<file path="config.mk">
export PLATFORM = asap7
export DESIGN_NAME = ahb_rom_arb2_flat
export DESIGN_NICKNAME = d
export VERILOG_FILES = /design/src/rtl/rom_arb_pkg.sv /design/src/rtl/ahb_rom_arb2_if.sv /design/src/rtl/ahb_rom_arb_port.sv /design/src/rtl/ahb_rom_arb2.sv /design/src/flat_wrapper.sv
export SDC_FILE = /design/constraint.sdc
export NUM_CORES = 1
export LEC_CHECK = 0
export BUFFER_PORTS_ARGS = -buffer_cell BUFx2_ASAP7_75t_R
export CAP_MARGIN = 10
export CORE_MARGIN = 0.5
export CORE_UTILIZATION = 25
export CORNER = BC
export DETAILED_ROUTE_END_ITERATION = 10
export GPL_TIMING_DRIVEN = 1
export PLACE_DENSITY = 0.58
export SKIP_CTS_REPAIR_TIMING = 1
export SYNTH_ARGS = -nofsm -noshare
export SYNTH_HDL_FRONTEND = slang
export SYNTH_SLANG_ARGS = --single-unit
</file>
<file path="constraint.sdc">
# times in ps, capacitances in fF
create_clock -name hclk -period 565 [get_ports hclk]
set_input_delay 141.25 -clock hclk [delete_from_list [all_inputs] [get_ports hclk]]
set_output_delay 141.25 -clock hclk [all_outputs]
set_load 1 [all_outputs]
</file>
<file path="src/rtl/rom_arb_pkg.sv">
// rom_arb_pkg: shared types and constants for the two-port AHB-Lite ROM arbiter.
// Port FSM state enum, HTRANS/HRESP encodings, port index constants.
package rom_arb_pkg;

  typedef enum logic [2:0] {
    ST_IDLE,
    ST_DATA,
    ST_WAIT,
    ST_ERR1,
    ST_ERR2
  } port_st_e;

  localparam logic [1:0] HTRANS_IDLE   = 2'b00;
  localparam logic [1:0] HTRANS_BUSY   = 2'b01;
  localparam logic [1:0] HTRANS_NONSEQ = 2'b10;
  localparam logic [1:0] HTRANS_SEQ    = 2'b11;

  localparam logic [1:0] HRESP_OKAY  = 2'b00;
  localparam logic [1:0] HRESP_ERROR = 2'b01;

  localparam int PORT_I = 0;
  localparam int PORT_D = 1;

endpackage

</file>
<file path="src/rtl/ahb_rom_arb2_if.sv">
// ahb_rom_arb2_if: one AHB-Lite slave port (hsel/hready/htrans/hwrite/haddr in,
// hreadyout/hresp/hrdata out). master = bus matrix side, slave = ROM arbiter side.
interface ahb_rom_arb2_if;

  logic        hsel;
  logic        hready;
  logic [1:0]  htrans;
  logic        hwrite;
  logic [31:0] haddr;
  logic        hreadyout;
  logic [1:0]  hresp;
  logic [31:0] hrdata;

  modport master (
    output hsel, hready, htrans, hwrite, haddr,
    input  hreadyout, hresp, hrdata
  );

  modport slave (
    input  hsel, hready, htrans, hwrite, haddr,
    output hreadyout, hresp, hrdata
  );

endinterface

</file>
<file path="src/rtl/ahb_rom_arb_port.sv">
// ahb_rom_arb_port: one AHB-Lite port FSM with address capture and hreadyout/hresp.
// Ports: hclk, hresetn, bus (slave), rom_rdata, grant in; rd_req, pend, req_addr out.
module ahb_rom_arb_port #(
  parameter int p_AW = 15
) (
  input  logic            hclk,
  input  logic            hresetn,
  ahb_rom_arb2_if.slave   bus,
  input  logic [31:0]     rom_rdata,
  input  logic            grant,
  output logic            rd_req,
  output logic            pend,
  output logic [p_AW-3:0] req_addr
);

  import rom_arb_pkg::*;

  port_st_e        st, nxt;
  logic            acc;
  logic            open_st;
  logic [p_AW-3:0] cap_addr;
  logic            unused_bits;

  assign acc = bus.hsel & bus.hready & bus.htrans[1];

  // Only states with hreadyout=1 may accept a new address phase.
  assign open_st = (st == ST_IDLE) | (st == ST_DATA) | (st == ST_ERR2);
  assign rd_req  = open_st & acc & ~bus.hwrite;

  always_comb begin
    nxt = ST_IDLE;
    unique case (st)
      ST_WAIT: nxt = ST_DATA;
      ST_ERR1: nxt = ST_ERR2;
      default: begin
        if (acc) begin
          if (bus.hwrite)  nxt = ST_ERR1;
          else if (grant)  nxt = ST_DATA;
          else             nxt = ST_WAIT;
        end
      end
    endcase
  end

  always_ff @(posedge hclk or negedge hresetn) begin
    if (!hresetn) begin
      st       <= ST_IDLE;
      cap_addr <= '0;
    end else begin
      st <= nxt;
      if (rd_req & ~grant)
        cap_addr <= bus.haddr[p_AW-1:2];
    end
  end

  assign pend     = (st == ST_WAIT);
  assign req_addr = pend ? cap_addr : bus.haddr[p_AW-1:2];

  assign bus.hreadyout = ~((st == ST_WAIT) | (st == ST_ERR1));
  assign bus.hresp     = ((st == ST_ERR1) | (st == ST_ERR2)) ?
                         HRESP_ERROR : HRESP_OKAY;
  assign bus.hrdata    = rom_rdata;

  assign unused_bits = ^{bus.htrans[0], bus.haddr[31:p_AW], bus.haddr[1:0]};

endmodule

</file>
<file path="src/rtl/ahb_rom_arb2.sv">
// ahb_rom_arb2: two AHB-Lite ports (p0 instr, p1 data) sharing one sync ROM; ports hclk,
// hresetn, p0/p1, rom_rdata, rom_addr, rom_cs. ROM_ARB_FIXED_PRI_EN: port 0 wins ties.
module ahb_rom_arb2 #(
  parameter int p_AW = 15
) (
  input  logic            hclk,
  input  logic            hresetn,
  ahb_rom_arb2_if.slave   p0,
  ahb_rom_arb2_if.slave   p1,
  input  logic [31:0]     rom_rdata,
  output logic [p_AW-3:0] rom_addr,
  output logic            rom_cs
);

  import rom_arb_pkg::*;

  logic [1:0]      req;
  logic [1:0]      pend;
  logic [1:0]      gnt;
  logic [p_AW-3:0] a0, a1;
  logic            tie_d;

  ahb_rom_arb_port #(.p_AW(p_AW)) u_port_i (
    .hclk      (hclk),
    .hresetn   (hresetn),
    .bus       (p0),
    .rom_rdata (rom_rdata),
    .grant     (gnt[PORT_I]),
    .rd_req    (req[PORT_I]),
    .pend      (pend[PORT_I]),
    .req_addr  (a0)
  );

  ahb_rom_arb_port #(.p_AW(p_AW)) u_port_d (
    .hclk      (hclk),
    .hresetn   (hresetn),
    .bus       (p1),
    .rom_rdata (rom_rdata),
    .grant     (gnt[PORT_D]),
    .rd_req    (req[PORT_D]),
    .pend      (pend[PORT_D]),
    .req_addr  (a1)
  );

  // A stalled port always wins, so two ports can never be in WAIT together.
  always_comb begin
    gnt = '0;
    unique case (1'b1)
      pend[PORT_I]: gnt[PORT_I] = 1'b1;
      pend[PORT_D]: gnt[PORT_D] = 1'b1;
      (&req): begin
        if (tie_d) gnt[PORT_D] = 1'b1;
        else       gnt[PORT_I] = 1'b1;
      end
      default: gnt = req;
    endcase
    if (!hresetn)
      gnt = '0;
  end

`ifdef ROM_ARB_FIXED_PRI_EN
  assign tie_d = 1'b0;
`else
  logic rr;

  always_ff @(posedge hclk or negedge hresetn) begin
    if (!hresetn)
      rr <= 1'b0;
    else if (gnt[PORT_I])
      rr <= 1'b1;
    else if (gnt[PORT_D])
      rr <= 1'b0;
  end

  assign tie_d = rr;
`endif

  assign rom_cs   = |gnt;
  assign rom_addr = gnt[PORT_I] ? a0 :
                    gnt[PORT_D] ? a1 : '0;

endmodule

</file>
<file path="src/flat_wrapper.sv">
// flat-port wrapper written by rule: the top's interface ports become plain ports
module ahb_rom_arb2_flat import rom_arb_pkg::*;
#(
  parameter int p_AW = 15
)
  (hclk, hresetn, rom_rdata, rom_addr, rom_cs, p0_hsel, p0_hready, p0_htrans, p0_hwrite, p0_haddr, p0_hreadyout, p0_hresp, p0_hrdata, p1_hsel, p1_hready, p1_htrans, p1_hwrite, p1_haddr, p1_hreadyout, p1_hresp, p1_hrdata);
  ahb_rom_arb2_if p0_i ();
  ahb_rom_arb2_if p1_i ();
  input  logic hclk;
  input  logic hresetn;
  input  logic [31:0] rom_rdata;
  output logic [p_AW-3:0] rom_addr;
  output logic rom_cs;
  input wire logic [$bits(p0_i.hsel)-1:0] p0_hsel;
  input wire logic [$bits(p0_i.hready)-1:0] p0_hready;
  input wire logic [$bits(p0_i.htrans)-1:0] p0_htrans;
  input wire logic [$bits(p0_i.hwrite)-1:0] p0_hwrite;
  input wire logic [$bits(p0_i.haddr)-1:0] p0_haddr;
  output wire logic [$bits(p0_i.hreadyout)-1:0] p0_hreadyout;
  output wire logic [$bits(p0_i.hresp)-1:0] p0_hresp;
  output wire logic [$bits(p0_i.hrdata)-1:0] p0_hrdata;
  input wire logic [$bits(p1_i.hsel)-1:0] p1_hsel;
  input wire logic [$bits(p1_i.hready)-1:0] p1_hready;
  input wire logic [$bits(p1_i.htrans)-1:0] p1_htrans;
  input wire logic [$bits(p1_i.hwrite)-1:0] p1_hwrite;
  input wire logic [$bits(p1_i.haddr)-1:0] p1_haddr;
  output wire logic [$bits(p1_i.hreadyout)-1:0] p1_hreadyout;
  output wire logic [$bits(p1_i.hresp)-1:0] p1_hresp;
  output wire logic [$bits(p1_i.hrdata)-1:0] p1_hrdata;
  assign p0_i.hsel = p0_hsel;
  assign p0_i.hready = p0_hready;
  assign p0_i.htrans = p0_htrans;
  assign p0_i.hwrite = p0_hwrite;
  assign p0_i.haddr = p0_haddr;
  assign p0_hreadyout = p0_i.hreadyout;
  assign p0_hresp = p0_i.hresp;
  assign p0_hrdata = p0_i.hrdata;
  assign p1_i.hsel = p1_hsel;
  assign p1_i.hready = p1_hready;
  assign p1_i.htrans = p1_htrans;
  assign p1_i.hwrite = p1_hwrite;
  assign p1_i.haddr = p1_haddr;
  assign p1_hreadyout = p1_i.hreadyout;
  assign p1_hresp = p1_i.hresp;
  assign p1_hrdata = p1_i.hrdata;
  ahb_rom_arb2 #(.p_AW(p_AW)) u_core (.hclk(hclk), .hresetn(hresetn), .p0(p0_i), .p1(p1_i), .rom_rdata(rom_rdata), .rom_addr(rom_addr), .rom_cs(rom_cs));
endmodule
</file>
==> flow_metrics.py <==
metrics = {
    "finish": {
        "drive_above_1_share": 0.3555,
        "antenna_cells": 0,
        "nets": 408,
        "regArea_um2": 12.51,
        "fill_cells": 664,
        "area_growth_syn_to_layout_pct": 7.135,
        "multiInputGateArea_um2": 15.28,
    },
    "power": {
        "peakVddDrop_v": 0.001287,
        "leakage_nw": 18.24,
        "p_per_area_mw_per_mm2": 6701,
    },
    "clock_tree": {
        "root_buffer": "BUFx4",
        "cts_sinks": 33,
        "cts_tree": "done",
        "clk_latency_ps": 41,
        "cts_inserted_buffers": 5,
        "path_clk_slew_ps": 15,
        "clock_path_buffers": 2,
        "htree_levels": 2,
    },
    "synthesis": {
        "ys_seq_area_frac": 0.3538,
        "synth_top_area_share": 0.3538,
        "synthesis.area_um2": 35.36,
        "ys_ff_latch": 33,
        "synth_area_leaders": "DFFASRHQNx1, BUFx2, NOR2x1",
        "synth_area_leader_cell": "DFFASRHQNx1",
        "synthArstFlopShare": 1.000,
        "syn_avg_cell_area_um2": 0.1232,
        "synth.distinct_cells": 31,
        "yosysMostFrequentCell": "BUFx2",
        "synth_ff_type": "DFFASRHQNx1",
        "yosysWarnings": 1,
        "synth_commonest_cells": "BUFx2, DFFASRHQNx1, NOR2x1, AO21x1, INVx1",
        "syn_inst": 287,
    },
    "critical_path": {
        "crit_chain": "BUFx2 -> INVx1 -> OR3x1 -> NOR2x1 -> AO221x2 -> BUFx2",
        "crit_top_cell": "BUFx2",
        "worstPathArrival_ps": 316,
        "worstSetupPathType": "in2out",
        "cpLargestDelayFamily": "simple AND/OR/NAND/NOR gates",
        "end_kind": "output pin",
        "worst-path-max-fanout": 15,
        "slowest_stage": "OR3x1",
        "worst-endpoint-required_ps": 424,
        "worstPathBufferInverterCount": 3,
        "max_stage_delay_ps": 63,
        "startpoint_type": "input pin",
        "r2r_slack_ps": 306,
    },
    "global_route": {
        "grt_pass1_vias": 2351,
        "grt_pass1_wl_mm": 1.079,
        "grt.overflow.total": 0,
        "grtUsageTotal": 0.05166,
        "grt_max_degree": 38,
    },
    "placed_design": {
        "gp_congestion": 0.5233,
        "port_buffers": 53,
        "hpwl_um": 510.6,
    },
    "detailed_routing": {
        "m3WireLength_um": 318,
        "wl_um": 689,
        "drc": 0,
        "dr_wl_m4_um": 52,
        "detail-route-antenna-nets": 0,
        "via_count": 2465,
        "drt-vias-per-instance": 6.370,
        "first_pass_iters": 3,
        "wl_per_cell_um": 1.780,
        "detailedRoute.firstIterationViolations": 100,
        "wl_m2_um": 279,
    },
    "sta": {
        "fin_crit_sh": 0.8098,
        "slew_headroom": 0.4701,
        "setup_viol": 0,
        "drv_slew": 0,
        "fin_crit_ps": 457.5,
        "skew_ps": 1.818,
        "fin_setup_tns_ps": 0,
        "max_freq_ghz": 2.186,
        "holdWs_ps": 40.74,
        "tightestPinTransition_ps": 169.6,
        "rsz0062_at_grt": "no",
        "hold_viol": 0,
    },
    "floorplan": {
        "die_height_um": 12.89,
        "dieArea_um2": 166.2,
        "rows": 43,
        "num_io_pins": 192,
        "core-area_um2": 137.3,
        "die_x_um": 12.89,
        "initial_core_util": 0.2575,
    },
    "run_status": {
        "status": "finished clean",
    },
    "min_path": {
        "hold_class": "reg2reg",
    },
    "flow_run": {
        "maxCapViolCount": 0,
    },
}
==> through the flow <==
step           worst slack (ps)  instances  area [um2]  power [mW]    util
6_report                  107.5        387       37.88      0.2538  0.2759
5_1_grt                   102.1        387       37.88      0.2614  0.2759
4_1_cts                   108.9        387       37.88      0.2549  0.2759
3_5_place_dp              109.3        379       36.79      0.1761  0.2679
3_3_place_gp              109.1        379       36.79      0.1753  0.2679
2_1_floorplan             155.7        320       36.80      0.1724       -
==> metal layers <==
layer | GRT usage | share of wire
M5 | 0.01999 | 0.054
M3 | 0.09629 | 0.46
M4 | 0.01987 | 0.075
M2 | 0.1164 | 0.40
M6 | 0.002421 | 0.0029
M7 | 0 | 0
==> state kept, by name, indices dropped and copies added (netlist names) <==
register	flops
u_core.rr	1
u_core.u_port_d.cap_addr	13
u_core.u_port_d.st	3
u_core.u_port_i.cap_addr	13
u_core.u_port_i.st	3
==> cells in the final DEF (no fill, tap or decap), drive strengths merged <==
master / n
DFFASRHQN: 33
NAND3: 2
OR4: 1
AND2: 1
BUF: 63
NOR2: 30
NAND2: 17
OA211: 13
OR3: 6
AOI21: 3
OR2: 4
AO21: 25
TIEHI: 33
OAI21: 2
TIELO: 2
OA21: 16
AND5: 2
AND3: 8
AND4: 2
OR5: 1
AO221: 13
AOI211: 2
INV: 21
OA22: 1
==> cell type report <==
class / count / share of cell area
clock buffer: 8 / 0.02887
inverter: 21 / 0.02425
multi-input combinational: 149 / 0.4034
sequential: 33 / 0.3303
tap: 86 / 0.06620
tie: 35 / 0.04042
timing repair buffer: 55 / 0.1066
==> power by group <==
part	switching, mW	internal, mW	leakage, nW	total, mW
combinational	0.0277	0.0325	13.5	0.0602
sequential	0.0155	0.0987	3.86	0.114
clock	0.0306	0.0488	0.913	0.0794
total	0.0738	0.180	18.2	0.254
==> path summary, 6_finish.rpt <==
check                                                 start                            to  cells past startpoint
worst max-delay path                                hresetn                   rom_addr[8]                      6
worst min-delay path            u_core.u_port_i.cap_addr[0]   u_core.u_port_i.cap_addr[0]                      1
worst max register to register        u_core.u_port_i.st[2]   u_core.u_port_d.cap_addr[9]                      5
worst min register to register  u_core.u_port_i.cap_addr[0]   u_core.u_port_i.cap_addr[0]                      1
max in group asynchronous                           hresetn   u_core.u_port_d.cap_addr[3]                      2
min in group asynchronous                           hresetn  u_core.u_port_d.cap_addr[10]                      2
==> cell families (layout without fill, tap and decap cells) <==
group                  count (synthesis)  after routing  synth area share
and+or+nand+nor                       74             74            0.1946
buffers and inverters                103             84            0.2115
other                                  2             35          0.002474
AOI/OAI and AO/OA                     75             75            0.2375
DFF                                   33             33            0.3538
No activity file was read; power rests on OpenSTA's default activity.
